The PDK used here is IHP SG13G2 with a modified .lib file: the timing, capacitance and power values were changed, while the .lef, .gds and wire RC files are unchanged. All results below are for the modified .lib, and differ from what the original PDK gives.

## src/rtl/multicycle_ctrl_if.sv

```systemverilog
// rtl/multicycle_ctrl_if.sv - unified memory port handshake between control FSM and memory
interface multicycle_ctrl_if;
  logic mem_req;
  logic mem_we;
  logic iord;
  logic mem_ready;

  modport master (output mem_req, output mem_we, output iord, input mem_ready);
  modport slave  (input mem_req, input mem_we, input iord, output mem_ready);
endinterface

```

## src/rtl/multicycle_ctrl.sv

```systemverilog
// rtl/multicycle_ctrl.sv - main control FSM for the multi-cycle RV32I core
module multicycle_ctrl (
  input  logic                     i_clk,
  input  logic                     i_rst,
  input  logic [6:0]               i_opcode,
  input  logic [2:0]               i_funct3,
  input  logic                     i_zero,
  multicycle_ctrl_if.master        mem,
  output logic                     o_ir_write,
  output logic                     o_pc_write,
  output logic [1:0]               o_alu_src_a,
  output logic [1:0]               o_alu_src_b,
  output logic [1:0]               o_alu_op,
  output logic [1:0]               o_result_src,
  output logic                     o_reg_write,
  output logic                     o_instr_done,
  output logic                     o_illegal,
  output logic [3:0]               o_state
);

  typedef enum logic [3:0] {
    S_FETCH  = 4'd0,
    S_DECODE = 4'd1,
    S_MEMADR = 4'd2,
    S_MEMRD  = 4'd3,
    S_MEMWB  = 4'd4,
    S_MEMWR  = 4'd5,
    S_EXEC_R = 4'd6,
    S_EXEC_I = 4'd7,
    S_ALUWB  = 4'd8,
    S_BRANCH = 4'd9,
    S_JAL    = 4'd10,
    S_TRAP   = 4'd11
  } state_t;

  state_t     r_state;
  state_t     w_next;
  logic       r_illegal;

  logic       w_mem_req;
  logic       w_mem_we;
  logic       w_iord;
  logic       w_ir_write;
  logic       w_pc_write;
  logic [1:0] w_alu_src_a;
  logic [1:0] w_alu_src_b;
  logic [1:0] w_alu_op;
  logic [1:0] w_result_src;
  logic       w_reg_write;
  logic       w_instr_done;

  always_ff @(posedge i_clk) begin
    if (i_rst) begin
      r_state   <= S_FETCH;
      r_illegal <= 1'b0;
    end else begin
      r_state <= w_next;
      if (w_next == S_TRAP) r_illegal <= 1'b1;
    end
  end

  always_comb begin
    w_next       = r_state;
    w_mem_req    = 1'b0;
    w_mem_we     = 1'b0;
    w_iord       = 1'b0;
    w_ir_write   = 1'b0;
    w_pc_write   = 1'b0;
    w_alu_src_a  = 2'b00;
    w_alu_src_b  = 2'b00;
    w_alu_op     = 2'b00;
    w_result_src = 2'b00;
    w_reg_write  = 1'b0;
    w_instr_done = 1'b0;
    case (r_state)
      S_FETCH: begin
        w_mem_req    = 1'b1;
        w_alu_src_b  = 2'b01;
        w_result_src = 2'b10;
        w_ir_write   = mem.mem_ready;
        w_pc_write   = mem.mem_ready;
        if (mem.mem_ready) w_next = S_DECODE;
      end
      S_DECODE: begin
        // ALUOut captures oldPC+imm here so BRANCH/JAL find their target ready
        w_alu_src_a = 2'b01;
        w_alu_src_b = 2'b10;
        case (i_opcode)
          7'b0000011, 7'b0100011: w_next = S_MEMADR;
          7'b0110011:             w_next = S_EXEC_R;
          7'b0010011:             w_next = S_EXEC_I;
          7'b1100011:             w_next = S_BRANCH;
          7'b1101111:             w_next = S_JAL;
          default:                w_next = S_TRAP;
        endcase
      end
      S_MEMADR: begin
        w_alu_src_a = 2'b10;
        w_alu_src_b = 2'b10;
        w_next      = (i_opcode == 7'b0000011) ? S_MEMRD : S_MEMWR;
      end
      S_MEMRD: begin
        w_mem_req = 1'b1;
        w_iord    = 1'b1;
        if (mem.mem_ready) w_next = S_MEMWB;
      end
      S_MEMWB: begin
        w_result_src = 2'b01;
        w_reg_write  = 1'b1;
        w_instr_done = 1'b1;
        w_next       = S_FETCH;
      end
      S_MEMWR: begin
        w_mem_req    = 1'b1;
        w_mem_we     = 1'b1;
        w_iord       = 1'b1;
        w_instr_done = mem.mem_ready;
        if (mem.mem_ready) w_next = S_FETCH;
      end
      S_EXEC_R: begin
        w_alu_src_a = 2'b10;
        w_alu_op    = 2'b10;
        w_next      = S_ALUWB;
      end
      S_EXEC_I: begin
        w_alu_src_a = 2'b10;
        w_alu_src_b = 2'b10;
        w_alu_op    = 2'b11;
        w_next      = S_ALUWB;
      end
      S_ALUWB: begin
        w_reg_write  = 1'b1;
        w_instr_done = 1'b1;
        w_next       = S_FETCH;
      end
      S_BRANCH: begin
        w_alu_src_a  = 2'b10;
        w_alu_op     = 2'b01;
        w_instr_done = 1'b1;
        w_pc_write   = (i_funct3 == 3'b000) ? i_zero :
                       (i_funct3 == 3'b001) ? ~i_zero : 1'b0;
        w_next       = S_FETCH;
      end
      S_JAL: begin
        // PC takes the target in ALUOut while ALUOut reloads with oldPC+4 for the link
        w_alu_src_a = 2'b01;
        w_alu_src_b = 2'b01;
        w_pc_write  = 1'b1;
        w_next      = S_ALUWB;
      end
      S_TRAP:  w_next = S_TRAP;
      default: w_next = S_FETCH;
    endcase
  end

  // Reset forces every output low, dropping any in-flight memory request
  assign mem.mem_req   = w_mem_req & ~i_rst;
  assign mem.mem_we    = w_mem_we & ~i_rst;
  assign mem.iord      = w_iord & ~i_rst;
  assign o_ir_write    = w_ir_write & ~i_rst;
  assign o_pc_write    = w_pc_write & ~i_rst;
  assign o_alu_src_a   = i_rst ? 2'b00 : w_alu_src_a;
  assign o_alu_src_b   = i_rst ? 2'b00 : w_alu_src_b;
  assign o_alu_op      = i_rst ? 2'b00 : w_alu_op;
  assign o_result_src  = i_rst ? 2'b00 : w_result_src;
  assign o_reg_write   = w_reg_write & ~i_rst;
  assign o_instr_done  = w_instr_done & ~i_rst;
  assign o_illegal     = r_illegal & ~i_rst;
  assign o_state       = i_rst ? 4'd0 : r_state;

endmodule

```

## src/flat_wrapper.sv

```systemverilog
// flat-port wrapper written by rule: the top's interface ports become plain ports
module multicycle_ctrl_flat 
  (i_clk, i_rst, i_opcode, i_funct3, i_zero, o_ir_write, o_pc_write, o_alu_src_a, o_alu_src_b, o_alu_op, o_result_src, o_reg_write, o_instr_done, o_illegal, o_state, mem_mem_req, mem_mem_we, mem_iord, mem_mem_ready);
  multicycle_ctrl_if mem_i ();
  input  logic i_clk;
  input  logic i_rst;
  input  logic [6:0] i_opcode;
  input  logic [2:0] i_funct3;
  input  logic i_zero;
  output logic o_ir_write;
  output logic o_pc_write;
  output logic [1:0] o_alu_src_a;
  output logic [1:0] o_alu_src_b;
  output logic [1:0] o_alu_op;
  output logic [1:0] o_result_src;
  output logic o_reg_write;
  output logic o_instr_done;
  output logic o_illegal;
  output logic [3:0] o_state;
  output wire logic [$bits(mem_i.mem_req)-1:0] mem_mem_req;
  output wire logic [$bits(mem_i.mem_we)-1:0] mem_mem_we;
  output wire logic [$bits(mem_i.iord)-1:0] mem_iord;
  input wire logic [$bits(mem_i.mem_ready)-1:0] mem_mem_ready;
  assign mem_mem_req = mem_i.mem_req;
  assign mem_mem_we = mem_i.mem_we;
  assign mem_iord = mem_i.iord;
  assign mem_i.mem_ready = mem_mem_ready;
  multicycle_ctrl u_core (.i_clk(i_clk), .i_rst(i_rst), .i_opcode(i_opcode), .i_funct3(i_funct3), .i_zero(i_zero), .mem(mem_i), .o_ir_write(o_ir_write), .o_pc_write(o_pc_write), .o_alu_src_a(o_alu_src_a), .o_alu_src_b(o_alu_src_b), .o_alu_op(o_alu_op), .o_result_src(o_result_src), .o_reg_write(o_reg_write), .o_instr_done(o_instr_done), .o_illegal(o_illegal), .o_state(o_state));
endmodule
```

## config.mk

```make
export PLATFORM = ihp-sg13g2
export DESIGN_NAME = multicycle_ctrl_flat
export DESIGN_NICKNAME = d
export VERILOG_FILES = /design/src/rtl/multicycle_ctrl_if.sv /design/src/rtl/multicycle_ctrl.sv /design/src/flat_wrapper.sv
export SDC_FILE = /design/constraint.sdc
export NUM_CORES = 1
export LEC_CHECK = 0
export BUFFER_PORTS_ARGS = -buffer_cell sg13g2_buf_2
export CORE_AREA = 25 25 88 91
export DETAILED_ROUTE_END_ITERATION = 8
export DIE_AREA = 0 0 113 116
export GPL_ROUTABILITY_DRIVEN = 0
export LIB_FILES = /design/modified/sg13g2_stdcell_typ_1p20V_25C.lib
export SLEW_MARGIN = 10
export SYNTH_ARGS = -nofsm -noshare
export SYNTH_HDL_FRONTEND = slang
export SYNTH_SLANG_ARGS = --single-unit
```

## constraint.sdc

```tcl
create_clock -name i_clk -period 4.2 [get_ports i_clk]
set_input_delay 0.42 -clock i_clk [delete_from_list [all_inputs] [get_ports i_clk]]
set_output_delay 0.42 -clock i_clk [all_outputs]
set_load 0.05 [all_outputs]
```

## ihp-sg13g2_excerpts/config.mk

```make
# Some lines of ihp-sg13g2/config.mk
# The design's config.mk overrides what is set with ?=.
export DONT_USE_CELLS += \
sg13g2_lgcp_1 \
sg13g2_sighold \
sg13g2_slgcp_1 \
sg13g2_dfrbp_2
export IO_PLACER_V ?= Metal2
export IO_PLACER_H ?= Metal3
export CORE_MARGIN ?= 17.5
export PLACE_DENSITY ?= 0.65
export MIN_ROUTING_LAYER    ?= Metal2
export MAX_ROUTING_LAYER    ?= Metal5
```

## ihp-sg13g2_excerpts/tech.lef

```lef
# Some lines of ihp-sg13g2/lef/sg13g2_tech.lef
LAYER Metal1
  TYPE ROUTING ;
  DIRECTION HORIZONTAL ;
  PITCH 0.42 ;
  WIDTH 0.16 ;
END Metal1
LAYER Metal2
  TYPE ROUTING ;
  DIRECTION VERTICAL ;
  PITCH 0.48 ;
  WIDTH 0.20 ;
END Metal2
LAYER Metal3
  TYPE ROUTING ;
  DIRECTION HORIZONTAL ;
  PITCH 0.42 ;
  WIDTH 0.20 ;
END Metal3
LAYER Metal4
  TYPE ROUTING ;
  DIRECTION VERTICAL ;
  PITCH 0.48 ;
  WIDTH 0.20 ;
END Metal4
LAYER Metal5
  TYPE ROUTING ;
  DIRECTION HORIZONTAL ;
  PITCH 0.42 ;
  WIDTH 0.20 ;
END Metal5
# Some lines of ihp-sg13g2/lef/sg13g2_stdcell.lef
SITE CoreSite
  CLASS CORE ;
  SIZE 0.48 BY 3.78 ;
END CoreSite
```

## ihp-sg13g2_excerpts/setRC.tcl

```tcl
# Some lines of ihp-sg13g2/setRC.tcl
# kohm/um and pF/um, for estimates until the routed wires are extracted.
set_layer_rc -layer Metal2 -resistance 2.53519E-03 -capacitance 1.69121E-04
set_layer_rc -layer Metal3 -resistance 1.54329E-03 -capacitance 1.82832E-04
set_layer_rc -layer Metal4 -resistance 6.31424E-04 -capacitance 1.66454E-04
set_layer_rc -layer Metal5 -resistance 6.84051E-04 -capacitance 8.57431E-05
set_wire_rc -signal -resistance 2.07259E-03 -capacitance 1.73072E-04
set_wire_rc -clock -resistance 2.48603E-03 -capacitance 1.44812E-04
```

## ihp-sg13g2_excerpts/modified/cells.lib

```liberty
/* Modified .lib (not the original IHP SG13G2 values) */
/* Excerpt of the modified library that the flow read. Cells: for some kinds of gate, the type with
   the most total area after synthesis of run 1. Some cells of the worst setup path after layout of
   run 1 are included. Some of that path's arcs have their delay table, with only the index points
   near the path's slews and loads. The other tables are samples, cut to their first index points.
   Other cells, attributes and tables are omitted. */
/* /design/modified/sg13g2_stdcell_typ_1p20V_25C.lib (modified) */
library (sg13g2_stdcell_typ_1p20V_25C) {
  delay_model : table_lookup;
  capacitive_load_unit (1,pf);
  leakage_power_unit : "1pW";
  time_unit : "1ns";
  voltage_unit : "1V";
  input_threshold_pct_fall : 50;
  input_threshold_pct_rise : 50;
  nom_voltage : 1.2;
  output_threshold_pct_fall : 50;
  output_threshold_pct_rise : 50;
  slew_lower_threshold_pct_fall : 20;
  slew_lower_threshold_pct_rise : 20;
  slew_upper_threshold_pct_fall : 80;
  slew_upper_threshold_pct_rise : 80;
  power_lut_template (POWER_7x7ds1) {
    variable_1 : input_transition_time;
    variable_2 : total_output_net_capacitance;
  }
  lu_table_template (TIMING_DELAY_7x7ds1) {
    variable_1 : input_net_transition;
    variable_2 : total_output_net_capacitance;
  }
  power_lut_template (passive_POWER_7x1ds1) {
    variable_1 : input_transition_time;
  }
  cell (sg13g2_a21oi_1) {
    area : 9.072;
    cell_leakage_power : 77.8444;
    pin (Y) {
      direction : "output";
      function : "!((A1*A2)+B1)";
      max_capacitance : 0.3;
      timing () {
        related_pin : "A1";
        timing_sense : negative_unate;
        timing_type : combinational;
        cell_rise (TIMING_DELAY_7x7ds1) {
          index_1 ("0.0186, 0.0966, 0.174");
          index_2 ("0.001, 0.0234");
          values ( \
            "0.0722417, 0.275203", \
            "0.111878, 0.325189", \
            "0.133574, 0.367216" \
          );
        }
      }
      internal_power () {
        related_pin : "B1";
        rise_power (POWER_7x7ds1) {
          index_1 ("0.0186, 0.0966, 0.174");
          index_2 ("0.001, 0.0234, 0.039");
          values ( \
            "0.0019843, 0.00238021, 0.00234369", \
            "0.00193171, 0.00216001, 0.00220251", \
            "0.00206797, 0.00209228, 0.00214493" \
          );
        }
      }
    }
    pin (A1) {
      direction : "input";
      capacitance : 0.00328517;
    }
    pin (A2) {
      direction : "input";
      capacitance : 0.00332394;
    }
    pin (B1) {
      direction : "input";
      capacitance : 0.00313734;
    }
  }
  cell (sg13g2_and2_1) {
    area : 9.072;
    cell_leakage_power : 114.216;
    pin (X) {
      direction : "output";
      function : "(A*B)";
      max_capacitance : 0.3;
      timing () {
        related_pin : "A";
        timing_sense : positive_unate;
        timing_type : combinational;
        cell_rise (TIMING_DELAY_7x7ds1) {
          index_1 ("0.0186, 0.0966");
          index_2 ("0.001, 0.0234, 0.039");
          values ( \
            "0.0921535, 0.187764, 0.248511", \
            "0.136897, 0.233861, 0.294502" \
          );
        }
      }
    }
    pin (A) {
      direction : "input";
      capacitance : 0.00272054;
    }
    pin (B) {
      direction : "input";
      capacitance : 0.00271365;
    }
  }
  cell (sg13g2_buf_1) {
    area : 7.2576;
    pin (X) {
      direction : "output";
      function : "A";
      max_capacitance : 0.3;
      timing () {
        related_pin : "A";
        timing_sense : positive_unate;
        timing_type : combinational;
        cell_fall (TIMING_DELAY_7x7ds1) {
          index_1 ("0.0186, 0.0966, 0.174");
          index_2 ("0.001, 0.0234, 0.039");
          values ( \
            "0.0590221, 0.120838, 0.159907", \
            "0.0957391, 0.159192, 0.198335", \
            "0.118072, 0.18308, 0.222345" \
          );
        }
      }
    }
    pin (A) {
      direction : "input";
      capacitance : 0.00242183;
    }
  }
  cell (sg13g2_buf_16) {
    area : 45.36;
    cell_leakage_power : 1274.56;
    pin (X) {
      direction : "output";
      function : "A";
      max_capacitance : 4.8;
    }
    pin (A) {
      direction : "input";
      capacitance : 0.0182434;
    }
  }
  cell (sg13g2_buf_2) {
    area : 9.072;
    pin (X) {
      direction : "output";
      function : "A";
      max_capacitance : 0.6;
      timing () {
        related_pin : "A";
        timing_sense : positive_unate;
        timing_type : combinational;
        cell_rise (TIMING_DELAY_7x7ds1) {
          index_1 ("0.0186, 0.0966");
          index_2 ("0.0468, 0.078, 0.1296");
          values ( \
            "0.141346, 0.190363, 0.270948", \
            "0.18449, 0.233453, 0.313982" \
          );
        }
        cell_fall (TIMING_DELAY_7x7ds1) {
          index_1 ("0.0186, 0.0966, 0.174");
          index_2 ("0.001, 0.0468");
          values ( \
            "0.0683734, 0.137276", \
            "0.109008, 0.179367", \
            "0.135724, 0.208216" \
          );
        }
      }
    }
    pin (A) {
      direction : "input";
      capacitance : 0.00280261;
    }
  }
  cell (sg13g2_dfrbpq_1) {
    area : 48.9888;
    cell_leakage_power : 490.095;
    pin (Q) {
      direction : "output";
      function : "IQ";
      max_capacitance : 0.3;
      timing () {
        related_pin : "CLK";
        timing_sense : non_unate;
        timing_type : rising_edge;
        cell_rise (TIMING_DELAY_7x7ds1) {
          index_1 ("0.0186, 0.0966, 0.174");
          index_2 ("0.001, 0.0234");
          values ( \
            "0.161001, 0.228203", \
            "0.199699, 0.267493", \
            "0.226139, 0.293807" \
          );
        }
      }
    }
    pin (CLK) {
      direction : "input";
      capacitance : 0.00337901;
      internal_power () {
        rise_power (passive_POWER_7x1ds1) {
          index_1 ("0.0186, 0.0966, 0.174");
          values ( \
            "0.00563387, 0.00543685, 0.00545032" \
          );
        }
      }
    }
    pin (D) {
      direction : "input";
      capacitance : 0.00173194;
    }
    pin (RESET_B) {
      direction : "input";
      capacitance : 0.00620573;
    }
    ff (IQ,IQN) {
      clear : "RESET_B'";
      clocked_on : "CLK";
      next_state : "D";
    }
  }
  cell (sg13g2_inv_1) {
    area : 5.4432;
    cell_leakage_power : 37.8019;
    pin (Y) {
      direction : "output";
      function : "!(A)";
      max_capacitance : 0.3;
      timing () {
        related_pin : "A";
        timing_sense : negative_unate;
        timing_type : combinational;
        cell_rise (TIMING_DELAY_7x7ds1) {
          index_1 ("0.0966, 0.174");
          index_2 ("0.001, 0.0234");
          values ( \
            "0.0470034, 0.150307", \
            "0.058362, 0.190015" \
          );
        }
      }
    }
    pin (A) {
      direction : "input";
      capacitance : 0.00335492;
    }
  }
  cell (sg13g2_mux2_1) {
    area : 18.144;
    cell_leakage_power : 155.194;
    pin (X) {
      direction : "output";
      function : "(!S*A0)+(S*A1)";
      max_capacitance : 0.3;
      timing () {
        related_pin : "A0";
        timing_sense : positive_unate;
        timing_type : combinational;
        cell_rise (TIMING_DELAY_7x7ds1) {
          index_1 ("0.0186, 0.0966, 0.174");
          index_2 ("0.001, 0.0234, 0.039");
          values ( \
            "0.12753, 0.241528, 0.313183", \
            "0.184858, 0.299392, 0.371203", \
            "0.223868, 0.339844, 0.411886" \
          );
        }
      }
    }
    pin (A0) {
      direction : "input";
      capacitance : 0.00336447;
    }
    pin (A1) {
      direction : "input";
      capacitance : 0.00349038;
    }
    pin (S) {
      direction : "input";
      capacitance : 0.00611088;
    }
  }
  cell (sg13g2_nand2_1) {
    area : 7.2576;
    pin (Y) {
      direction : "output";
      function : "!(A*B)";
      max_capacitance : 0.3;
      timing () {
        related_pin : "B";
        timing_sense : negative_unate;
        timing_type : combinational;
        cell_fall (TIMING_DELAY_7x7ds1) {
          index_1 ("0.0186, 0.0966, 0.174");
          index_2 ("0.001, 0.0234");
          values ( \
            "0.0655639, 0.239687", \
            "0.111629, 0.308662", \
            "0.138326, 0.367191" \
          );
        }
      }
    }
    pin (A) {
      direction : "input";
      capacitance : 0.00285707;
    }
    pin (B) {
      direction : "input";
      capacitance : 0.00294834;
    }
  }
  cell (sg13g2_nand2b_1) {
    area : 9.072;
    cell_leakage_power : 59.1643;
    pin (Y) {
      direction : "output";
      function : "!(!A_N*B)";
      max_capacitance : 0.3;
    }
    pin (A_N) {
      direction : "input";
      capacitance : 0.00221976;
    }
    pin (B) {
      direction : "input";
      capacitance : 0.00299512;
    }
  }
  cell (sg13g2_nor3_1) {
    area : 9.072;
    pin (Y) {
      direction : "output";
      function : "!(A+B+C)";
      max_capacitance : 0.3;
      timing () {
        related_pin : "B";
        timing_sense : negative_unate;
        timing_type : combinational;
        cell_rise (TIMING_DELAY_7x7ds1) {
          index_1 ("0.0966, 0.174, 0.3294");
          index_2 ("0.001, 0.0234");
          values ( \
            "0.101307, 0.313839", \
            "0.118044, 0.34139", \
            "0.140113, 0.393987" \
          );
        }
      }
    }
    pin (A) {
      direction : "input";
      capacitance : 0.0036734;
    }
    pin (B) {
      direction : "input";
      capacitance : 0.00368716;
    }
    pin (C) {
      direction : "input";
      capacitance : 0.00353649;
    }
  }
  cell (sg13g2_nor4_1) {
    area : 10.8864;
    cell_leakage_power : 68.8356;
    pin (Y) {
      direction : "output";
      function : "!(A+B+C+D)";
      max_capacitance : 0.3;
      internal_power () {
        related_pin : "D";
        rise_power (POWER_7x7ds1) {
          index_1 ("0.0186, 0.0966");
          index_2 ("0.001, 0.0234, 0.039");
          values ( \
            "0.00220662, 0.00239454, 0.00238737", \
            "0.00210313, 0.00225294, 0.00227172" \
          );
        }
      }
    }
    pin (A) {
      direction : "input";
      capacitance : 0.00364383;
    }
    pin (B) {
      direction : "input";
      capacitance : 0.00366366;
    }
    pin (C) {
      direction : "input";
      capacitance : 0.00362624;
    }
    pin (D) {
      direction : "input";
      capacitance : 0.00345576;
    }
  }
  cell (sg13g2_o21ai_1) {
    area : 9.072;
    cell_leakage_power : 93.7136;
    pin (Y) {
      direction : "output";
      function : "!((A1+A2)*B1)";
      max_capacitance : 0.3;
      timing () {
        related_pin : "A1";
        timing_sense : negative_unate;
        timing_type : combinational;
        cell_rise (TIMING_DELAY_7x7ds1) {
          index_1 ("0.0186, 0.0966");
          index_2 ("0.001, 0.0234");
          values ( \
            "0.0868939, 0.290715", \
            "0.123953, 0.332842" \
          );
        }
      }
    }
    pin (A1) {
      direction : "input";
      capacitance : 0.00370871;
    }
    pin (A2) {
      direction : "input";
      capacitance : 0.00367466;
    }
    pin (B1) {
      direction : "input";
      capacitance : 0.00353059;
    }
  }
  cell (sg13g2_or2_1) {
    area : 9.072;
    pin (X) {
      direction : "output";
      function : "(A+B)";
      max_capacitance : 0.3;
      timing () {
        related_pin : "B";
        timing_sense : positive_unate;
        timing_type : combinational;
        cell_rise (TIMING_DELAY_7x7ds1) {
          index_1 ("0.174, 0.3294");
          index_2 ("0.001, 0.0234");
          values ( \
            "0.141209, 0.229195", \
            "0.180023, 0.272555" \
          );
        }
      }
    }
    pin (A) {
      direction : "input";
      capacitance : 0.00237;
    }
    pin (B) {
      direction : "input";
      capacitance : 0.00220524;
    }
  }
  cell (sg13g2_or3_1) {
    area : 12.7008;
    cell_leakage_power : 79.2499;
    pin (X) {
      direction : "output";
      function : "(A+B+C)";
      max_capacitance : 0.3;
    }
    pin (A) {
      direction : "input";
      capacitance : 0.00249046;
    }
    pin (B) {
      direction : "input";
      capacitance : 0.00242652;
    }
    pin (C) {
      direction : "input";
      capacitance : 0.00230696;
    }
  }
  cell (sg13g2_tiehi) {
    area : 7.2576;
    cell_leakage_power : 58.6468;
    pin (L_HI) {
      direction : "output";
      function : "1";
    }
  }
  cell (sg13g2_xnor2_1) {
    area : 14.5152;
    cell_leakage_power : 114.913;
    pin (Y) {
      direction : "output";
      function : "!(A^B)";
      max_capacitance : 0.3;
      timing () {
        related_pin : "A";
        timing_sense : non_unate;
        timing_type : combinational;
        cell_rise (TIMING_DELAY_7x7ds1) {
          index_1 ("0.0186, 0.0966, 0.174");
          index_2 ("0.001, 0.0234, 0.039");
          values ( \
            "0.0766985, 0.262845, 0.389649", \
            "0.115532, 0.308202, 0.435519", \
            "0.139657, 0.347377, 0.475795" \
          );
        }
      }
    }
    pin (A) {
      direction : "input";
      capacitance : 0.00668993;
    }
    pin (B) {
      direction : "input";
      capacitance : 0.00605509;
    }
  }
}
```

Results with the modified .lib:
After elaboration in Yosys (flattened, before gate mapping)
Cells that the tools add are included.

Eq/ne operators: 19. Multiplexer cells: 24. Bitwise logic cells: 10. Reduce and logical (&&, ||, !) cells: 12.

Operators by type and width (number): $pmux W4 S7 (1); $eq A4 B4 Y1 const B (5); $pmux W4 S5 (1); $eq A4 B3 Y1 const B (4); $mux W4 (4); $eq A7 B6 Y1 const B (2); $eq A7 B7 Y1 const B (2); $pmux W2 S2 (3); $reduce_or A3 Y1 (4); $reduce_or A2 Y1 (5); $and A1 B1 Y1 (8); $eq A4 B2 Y1 const B (2); $mux W2 (4); $eq A7 B2 Y1 const B (1); $eq A7 B5 Y1 const B (1); $mux W1 (7); $pmux W2 S3 (1); $eq A4 B1 Y1 const B (1); $logic_not A4 Y1 (1); $reduce_or A4 Y1 (1); $eq A3 B1 Y1 const B (1); $logic_not A3 Y1 (1); $mux W3 (1); $pmux W1 S3 (1); other kinds (2) (3).

Register bits after elaboration: 5. Output and inout port bits: 20.

Depth between registers and ports, before layout
Gate-level depths: netlist of run 1.

Depth in word-level cells: 5. Gate-level depth with buffers: 6.

Worst setup path after synthesis of run 1
No wires, ideal clock.

Path kind: input-to-output. Start point: input port i_rst. End point: output port o_ir_write. Data arrival time: 1879 ps. Slack: 1901 ps. Stages on the path: 4. Path through: buf_1 or3_1 nor3_1 and2_1.

Cells in the longest elaborated chain, start to end: 2.

RTL lines: start, declared (RTL line flat_wrapper.sv:6) `input logic i_rst;`; $not A1 Y1 (RTL line multicycle_ctrl.sv:160) `assign o_ir_write = w_ir_write & ~i_rst;`; $and A1 B1 Y1 (RTL line multicycle_ctrl.sv:160); end, declared (RTL line flat_wrapper.sv:10) `output logic o_ir_write;`.

No other way between the ends.

Final worst setup path of run 1
Start point: input port i_rst. End point: output port mem_mem_req.

Cells in the longest elaborated chain, start to end: 2.

RTL lines: $not A1 Y1 (RTL line multicycle_ctrl.sv:157) `assign mem.mem_req = w_mem_req & ~i_rst;`; $and A1 B1 Y1 (RTL line multicycle_ctrl.sv:157); end, declared (RTL line flat_wrapper.sv:20) `output wire logic [$bits(mem_i.mem_req)-1:0] mem_mem_req;`.

No other way between the ends.

Cells and area after synthesis of run 1, for the excerpt's cell types
Instances and area: dfrbpq_1 (number 5, area 244.9 um^2); nor4_1 (number 11, area 119.8 um^2); a21oi_1 (number 10, area 90.7 um^2); nand2b_1 (number 9, area 81.6 um^2); nand2_1 (number 10, area 72.6 um^2); nor3_1 (number 8, area 72.6 um^2); or3_1 (number 4, area 50.8 um^2); buf_16 (number 1, area 45.4 um^2); or2_1 (number 5, area 45.4 um^2); buf_1 (number 6, area 43.5 um^2); xnor2_1 (number 2, area 29.0 um^2); and2_1 (number 3, area 27.2 um^2); mux2_1 (number 1, area 18.1 um^2); o21ai_1 (number 2, area 18.1 um^2); inv_1 (number 3, area 16.3 um^2); tiehi (number 1, area 7.3 um^2); types not in the excerpt (9) (number 26, area 248.5 um^2); all cells (number 107, area 1231.9 um^2).

Slew, load and delay along the final worst setup path of run 1
Extracted parasitics: loads include the wires, and delays are computed at the effective capacitance, not at the whole load.

Path kind: input-to-output. Arrival at the input port: 0.4200 ns.

Arc by arc: buf_2 (pins A->X, edge in and out fall->fall, wire delay to the input 0.0000 ns, slew at the input 0.0001 ns, load 0.0255 pF, cell delay 0.0953 ns, arrival at the output 0.5153 ns); buf_1 (pins A->X, edge in and out fall->fall, wire delay to the input 0.0002 ns, slew at the input 0.0564 ns, load 0.0309 pF, cell delay 0.1579 ns, arrival at the output 0.6735 ns); inv_1 (pins A->Y, edge in and out fall->rise, wire delay to the input 0.0001 ns, slew at the input 0.1134 ns, load 0.0140 pF, cell delay 0.1128 ns, arrival at the output 0.7864 ns); nand2_1 (pins B->Y, edge in and out rise->fall, wire delay to the input 0.0001 ns, slew at the input 0.0945 ns, load 0.0145 pF, cell delay 0.2286 ns, arrival at the output 1.0150 ns); nor3_1 (pins B->Y, edge in and out fall->rise, wire delay to the input 0.0001 ns, slew at the input 0.2136 ns, load 0.0095 pF, cell delay 0.2116 ns, arrival at the output 1.2267 ns); or2_1 (pins B->X, edge in and out rise->rise, wire delay to the input 0.0001 ns, slew at the input 0.1765 ns, load 0.0033 pF, cell delay 0.1508 ns, arrival at the output 1.3776 ns); buf_2 (pins A->X, edge in and out rise->rise, wire delay to the input 0.0000 ns, slew at the input 0.0403 ns, load 0.0550 pF, cell delay 0.1654 ns, arrival at the output 1.5430 ns).

Data arrival time: 1.5442 ns. Required time: 3.7800 ns. Slack: 2.2358 ns.

Results with the modified .lib:
==> flow_metrics.tcl, run 1 <==
set metrics [dict create \
    status "finished clean" \
    grt_start_max_net_pins 9 \
    cts_resized 0 \
    cts.clk_slew.worst_paths_ns 0.05 \
    num_tap_cells 0 \
    ys_types 25 \
    cts_buffers 3 \
    leakage_uw 0.150 \
    post_drt_wl_per_cell_um 24.1 \
    syn_area_mm2 0.00123 \
    die_h_um 116 \
    max_clock_freq_mhz 509 \
    cpPeakStageDelay_ns 0.23 \
    overflow 0 \
    routed_wl_um 3590 \
    antenna_left 0 \
    start_kind "primary input" \
    grtUsageTotal_pct 3.77 \
    finalSetupTns_ns 0 \
    port_buffers 33 \
    use_metal4_pct 0 \
    setup_viol 0 \
    final-hold-violation-count 0 \
    metal4WireLength_um 35 \
    drc 0 \
    antenna_cells 0 \
    path_cells "buf_2, buf_1, inv_1, nand2_1, nor3_1, or2_1, buf_2" \
    slowest_stage "nand2_1" \
    dieArea_mm2 0.0131 \
    fin_cells 149 \
    die-width_um 113 \
    hold_path.class "in2reg" \
    routed_via_density 5.68 \
    cp_max_fo 7 \
    io_pins 34 \
    num_vias 846 \
    max_slew_margin_pct 82.2 \
    ys_ff_latch 5 \
    drive_gt1_share_pct 24.8 \
    drv_slew 0 \
    dpl.hpwl_um 3090 \
    antenna_found_initial 0 \
    initial_core_util_pct 30.7 \
    top_usage_layer "Metal2" \
    coreArea_mm2 0.00401 \
    cp.required_ns 3.78 \
    fanout_violations 0 \
    cap_violations 0 \
    drt-metal2-wl_um 1960 \
    critPathKind "in2out" \
    post-route-period-util_pct 46.8 \
    crit_arrival_ns 1.54 \
    fin_skew_ns 0.00435 \
    cts_max_path_buffers 2 \
    finalCriticalPeriod_ns 1.96 \
    rows 17 \
    worst_slew_pin_slew_ns 0.446 \
    avgSynthCellArea_um2 11.5 \
    area_growth_pct 26.8 \
    dr.first_iter.drc_count 102 \
    wl_metal3_um 1600 \
    grt_pass1_wl_um 5570 \
    power.density_mw_per_mm2 105 \
    ir_drop_mv 1.36 \
    insertion_delay_ns 0.17 \
    grtUsagemetal2_pct 9.39 \
    post-cts-setup-buffer-count 0 \
    placedCellCount 145 \
    first_global_vias 846 \
    dr.pass1.iters 4 \
    ys_seq_area_share_pct 19.9 \
    synth-warning-count 1 \
    ctsRootBufferMaster "buf_2" \
    end_kind "output port" \
    h-tree-depth 1 \
    nets 164 \
    critical_path_buf_inv_count 4 \
    crit_top_cell "buf_2" \
    rsz0062_at_grt "false" \
    cts_sinks 5 \
    cts_tree "built" \
    ctsHoldBuffers 0 \
    cpLargestDelayFamily "simple AND/OR/NAND/NOR gates" \
    netlist_instances 107 \
    grt_use_metal3_pct 5.99 \
]
[layer usage]
| layer | vias to the layer above | part of all wire (%) |
|---|---|---|
| Metal5 | - | 0 |
| Metal4 | 0 | 0.97 |
| Metal3 | 12 | 45 |
| Metal2 | 381 | 54 |
| Metal1 | 453 | - |
[cell usage after synthesis]
cell type	instances	area [um2]
a21o_1	2	25.4
a21oi_1	10	90.7
a221oi_1	1	14.5
a22oi_1	1	10.8
and2_1	3	27.2
buf_1	6	43.5
buf_16	1	45.4
dfrbpq_1	5	245
inv_1	3	16.3
mux2_1	1	18.1
nand2_1	10	72.6
nand2b_1	9	81.6
nand2b_2	1	14.5
nand3_1	2	18.1
nand3b_1	1	12.7
nor2_1	9	65.3
nor2b_1	8	72.6
nor3_1	8	72.6
nor4_1	11	120
o21ai_1	2	18.1
or2_1	5	45.4
or3_1	4	50.8
or4_1	1	14.5
tiehi	1	7.26
xnor2_1	2	29.0
[cells in the final DEF (no fill, tap or decap), types with 8 or more instances in the layout]
master / n
buf_1: 8
nand2_1: 10
nor3_1: 8
a21oi_1: 10
buf_2: 36
nor4_1: 11
nand2b_1: 9
nor2b_1: 8
nor2_1: 9
[registers in the layout (all words and copies together), names as in the netlist]
signal and flops:
u_core.r_illegal 1, u_core.r_state 4
[path summary, 6_finish.rpt]
| check | startpoint | endpoint | slack, ns | cells after the start |
|---|---|---|---|---|
| worst max-delay path | i_rst | mem_mem_req | 2.24 | 7 |
| worst min-delay path | i_rst | u_core.r_state[0] | 0.43 | 2 |
| worst max register to register | u_core.r_state[1] | u_core.r_illegal | 2.62 | 7 |
| worst min register to register | u_core.r_illegal | u_core.r_illegal | 0.54 | 2 |
[cell families (layout without fill, tap and decap cells)]
logic type,count (synthesis),count (layout),share of synthesized area (%)
AND/OR/NAND/NOR,72,72,54.2
AO/OA/AOI/OAI,16,16,13.0
buffers and inverters,10,48,8.54
flip-flops,5,5,19.9
XOR/XNOR,2,2,2.36
other,1,5,0.589
multiplexers,1,1,1.47
[where the power goes]
group	switching, uW	total [uW]	internal [uW]
clock	14.3	26.5	12.0
combinational	69.8	98.1	28.3
sequential	3.73	39.7	36.0
total	87.8	164	76.3
[cell type report]
cell class,instances,area [um2]
Clock buffer,3,27.2
Clock inverter,1,5.44
Fill cell,293,2450
Inverter,3,16.3
Multi-Input combinational cell,91,875
Sequential cell,5,245
Tie cell,5,36.3
Timing Repair Buffer,41,357
[through the flow]
stage               power, uW  instance area, um2  hold WS, ns  utilization (%)  worst slack (ns)
floorplan                 113                1260        0.430                -              1.90
global placement          137                1530        0.539             38.1              2.35
detailed placement        138                1530        0.528             38.1              2.25
CTS                       165                1560        0.432             39.0              2.24
global route              176                1560        0.445             39.0              2.14
finish                    164                1560        0.431             39.0              2.24
No activity file was read; power rests on OpenSTA's default activity.
==> run 2: changes to the inputs <==
clock period = 2 ns   (was 4.2 ns; I/O delays follow)
Results with the modified .lib:
==> flow_metrics.tcl, run 2 (synthesis gave the netlist of run 1 again) <==
set metrics [dict create \
    status "finished clean" \
    post-cts-setup-buffer-count 0 \
    path_cells "buf_1, buf_1, xnor2_1, nand2_1, a21oi_1, buf_2" \
    dpl.hpwl_um 3120 \
    cts_resized 0 \
    largest_reg_flops 4 \
    whs_endpoint "u_core.r_state[2]" \
    ir_drop_mv 2.84 \
    reg2reg_slack_ns 0.41 \
    cts_tree "built" \
    antenna_cells 0 \
    first_global_vias 862 \
    h-tree-depth 1 \
    nFillCells 280 \
    max_clock_freq_mhz 579 \
    regToRegStartpoint "u_core.r_state[1]" \
    die_h_um 116 \
    holdPathStages 3 \
    cts_buffers 3 \
    top_register "u_core.r_state" \
    finalSetupTns_ns 0 \
    drc 0 \
    crit_top_cell "buf_1" \
    coreArea_mm2 0.00401 \
    hold_path.class "in2reg" \
    drv_slew 0 \
    cpPeakStageDelay_ns 0.26 \
    fanout_violations 0 \
    worstRegToRegCells 5 \
    dr.pass1.iters 4 \
    layout_commonest_cell "buf_2" \
    metal4WireLength_um 64 \
    ctsRootBufferMaster "buf_2" \
    antenna_left 0 \
    power.density_mw_per_mm2 222 \
    antenna_found_initial 0 \
    cts_sinks 5 \
    leakage_uw 0.153 \
    routed_wl_um 3670 \
    num_vias 881 \
    area_growth_pct 27.4 \
    min-delay-start "i_opcode[4]" \
    rsz0062_at_grt "false" \
    rows 17 \
    port_buffers 33 \
    nets 165 \
    worst_slew_pin_slew_ns 0.389 \
    placedCellCount 146 \
    final_util_pct 39.1 \
    ctsHoldBuffers 0 \
    cp_max_fo 8 \
    drive_gt1_share_pct 24.7 \
    cts.clk_slew.worst_paths_ns 0.06 \
    start_kind "register" \
    grtUsageTotal_pct 3.89 \
    drt-metal2-wl_um 1940 \
    final-hold-violation-count 0 \
    hold_ws_ns 0.284 \
    cp.required_ns 1.80 \
    power.total_uw 349 \
    insertion_delay_ns 0.18 \
    largestRegisters "u_core.r_state x4, u_core.r_illegal x1" \
    wl_metal3_um 1660 \
    fin_cells 150 \
    io_pins 34 \
    fin_skew_ns 0.0141 \
    cts_max_path_buffers 2 \
    max_slew_margin_pct 84.5 \
    post_drt_wl_per_cell_um 24.4 \
    r2r-end "u_core.r_state[1]" \
    routed_via_density 5.87 \
    grt_start_max_net_pins 9 \
    final_cell_mix "36 x buf_2, 11 x nor4_1, 10 x nand2_1, 10 x a21oi_1" \
    die-width_um 113 \
    num_tap_cells 0 \
    post-route-period-util_pct 86.3 \
    dieArea_mm2 0.0131 \
    end_kind "output port" \
    dr.first_iter.drc_count 110 \
    finalCriticalPeriod_ns 1.73 \
    grt_pass1_wl_um 5580 \
    critPathKind "reg2out" \
    cap_violations 0 \
    slowest_stage "dfrbpq_1" \
    setup_viol 0 \
    crit_arrival_ns 1.53 \
    initial_core_util_pct 30.7 \
    overflow 0 \
]
## run 2: cell count changes in the layout (fill, tap and decap cells not counted)
cell   previous run  this run
buf_1             8         9
## run 2: layout make-up
| cell class | instances | area (um2) | area share (%) |
|---|---|---|---|
| Clock buffer | 3 | 27.2 | 1.73 |
| Tie cell | 5 | 36.3 | 2.31 |
| Sequential cell | 5 | 245 | 15.6 |
| Clock inverter | 1 | 5.44 | 0.347 |
| Multi-Input combinational cell | 91 | 875 | 55.7 |
| Inverter | 3 | 16.3 | 1.04 |
| Timing Repair Buffer | 42 | 365 | 23.2 |
## run 2: routing by layer
layer   global-route usage, %  share of wire, %  up-vias
Metal1                      -                 -      458
Metal2                   9.39                53      403
Metal3                   6.44                45       20
Metal4                      0               1.7        0
Metal5                      0                 0        -
## run 2: how the worst max path moves through the flow
stage / from / end / cells past startpoint
global route: u_core.r_state[1] / o_alu_src_b[1] / 6
CTS: u_core.r_state[1] / o_alu_src_b[1] / 6
floorplan: u_core.r_state[0] / o_ir_write / 4
global placement: u_core.r_state[1] / u_core.r_state[1] / 5
finish: u_core.r_state[1] / o_alu_src_b[1] / 6
detailed placement: u_core.r_state[1] / u_core.r_state[1] / 5
## run 2: worst max-delay path, delay by kind of cell (launching register included)
kind                      cells  cell delay [ns]
and+or+nand+nor               1             0.17
xor gates and xnor gates      1             0.20
DFF                           1             0.26
AOI/OAI and AO/OA             1             0.14
buffers and inverters         3             0.57
## run 2: report_power, final
| group | total, uW | internal (uW) | switching, uW |
|---|---|---|---|
| Combinational | 202 | 59.6 | 143 |
| Clock | 59.8 | 25.4 | 34.3 |
| Sequential | 87.0 | 75.4 | 11.5 |
## run 2: metrics by stage
step	setup slack (ns)	cell area (um2)
2_1_floorplan	0.103	1260
3_3_place_gp	0.475	1540
3_5_place_dp	0.427	1540
4_1_cts	0.269	1570
5_1_grt	0.166	1570
6_report	0.274	1570
==> run 3: changes to the inputs <==
REMOVE_ABC_BUFFERS = 1   (was default)
Results with the modified .lib:
==> flow_metrics.tcl, run 3 (synthesis gave the netlist of run 1 again) <==
set metrics [dict create \
    status "finished clean" \
    rsz0062_at_grt "false" \
    die_h_um 116 \
    fanout_violations 0 \
    antenna_cells 0 \
    cts.clk_slew.worst_paths_ns 0.05 \
    end_kind "output port" \
    area_growth_pct 28.0 \
    ctsHoldBuffers 0 \
    dr.first_iter.drc_count 81 \
    grt_start_max_net_pins 8 \
    dr.pass1.iters 4 \
    post-route-period-util_pct 81.9 \
    num_vias 842 \
    max_clock_freq_mhz 610 \
    first_global_vias 866 \
    routed_wl_um 3630 \
    leakage_uw 0.149 \
    final-hold-violation-count 0 \
    crit_arrival_ns 1.44 \
    start_kind "register" \
    dpl.hpwl_um 3130 \
    drive_gt1_share_pct 24.5 \
    largest_reg_flops 4 \
    cpLargestDelayFamily "simple AND/OR/NAND/NOR gates" \
    grtUsageTotal_pct 3.92 \
    nFillCells 289 \
    overflow 0 \
    power.density_mw_per_mm2 219 \
    initial_core_util_pct 30.7 \
    finalSetupTns_ns 0 \
    layout_setup_ws_ns 0.362 \
    post_drt_wl_per_cell_um 24.0 \
    final_util_pct 39.3 \
    largestRegisters "u_core.r_state x4, u_core.r_illegal x1" \
    top_register "u_core.r_state" \
    cpPeakStageDelay_ns 0.36 \
    h-tree-depth 1 \
    insertion_delay_ns 0.17 \
    cts_tree "built" \
    io_pins 34 \
    slowest_stage "nand2b_2" \
    rows 17 \
    cts_sinks 5 \
    dieArea_mm2 0.0131 \
    ctsRootBufferMaster "buf_2" \
    place_ws_ns 0.507 \
    cts_max_path_buffers 2 \
    setup_viol 0 \
    fin_skew_ns 0.00439 \
    grt_pass1_wl_um 5740 \
    cts_buffers 3 \
    coreArea_mm2 0.00401 \
    nets 166 \
    die-width_um 113 \
    worst_slew_pin_slew_ns 0.399 \
    cp_max_fo 7 \
    cts_resized 0 \
    port_buffers 33 \
    routed_via_density 5.58 \
    antenna_left 0 \
    cap_violations 0 \
    path_cells "nand2b_2, nor4_1, o21ai_1, a21oi_1, buf_2" \
    critical_path_buf_inv_count 1 \
    layout_commonest_cell "buf_2" \
    critPathKind "reg2out" \
    antenna_found_initial 0 \
    post-cts-setup-buffer-count 0 \
    finalCriticalPeriod_ns 1.64 \
    ir_drop_mv 0.963 \
    drv_slew 0 \
    hold_path.class "in2reg" \
    num_tap_cells 0 \
    final_cell_mix "36 x buf_2, 11 x nor4_1, 10 x nand2_1, 10 x a21oi_1, 10 x buf_1" \
    drc 0 \
    max_slew_margin_pct 84.1 \
    cp.required_ns 1.80 \
]
run 3: changes by cell type in the layout (fill, tap and decap cells not counted):
cell / previous run / this run
buf_1: 9 / 10
run 3: where the power goes:
group | total, uW | switching, uW | internal (uW)
clock network | 56.6 | 31.1 | 25.3
logic | 203 | 143 | 60.2
registers | 84.9 | 9.36 | 75.6
total | 345 | 183 | 161
run 3: stage by stage:
stage,hold WS [ns],std cells,area [um2],total power [uW]
floorplan,0.259,104,1170,224
global placement,0.405,147,1540,287
detailed placement,0.400,147,1540,291
CTS,0.216,151,1580,348
global route,0.220,151,1580,371
finish,0.221,151,1580,345
run 3: worst register-to-register path, delay by kind of cell, from the launching register on:
kind | cells | stage delay, ns
DFF | 1 | 0.24
AOI/OAI and AO/OA | 2 | 0.34
and+or+nand+nor | 3 | 0.79
run 3: worst paths after layout:
| kind | startpoint | to | slack (ns) | depth (start not counted) |
|---|---|---|---|---|
| worst max register to register | u_core.r_state[1] | u_core.r_state[1] | 0.50 | 5 |
| worst min-delay path | i_rst | u_core.r_state[0] | 0.22 | 2 |
| worst max-delay path | u_core.r_state[1] | o_pc_write | 0.36 | 5 |
| worst min register to register | u_core.r_illegal | u_core.r_illegal | 0.47 | 2 |
run 3: cell type report:
cell class                 count  area [um2]  share of cell area (%)
timing repair buffer          43         372                    23.6
inverter                       3        16.3                    1.04
clock buffer                   3        27.2                    1.73
multi-input combinational     91         875                    55.5
sequential                     5         245                    15.5
tie                            5        36.3                    2.30
clock inverter                 1        5.44                   0.345
run 3: routing by layer:
| metal | GRT usage (%) | up-vias | wire (um) |
|---|---|---|---|
| Metal1 | - | 459 | - |
| Metal2 | 10.3 | 360 | 2090 |
| Metal3 | 5.80 | 23 | 1440 |
| Metal4 | 0 | 0 | 107 |
| Metal5 | 0 | - | 0 |
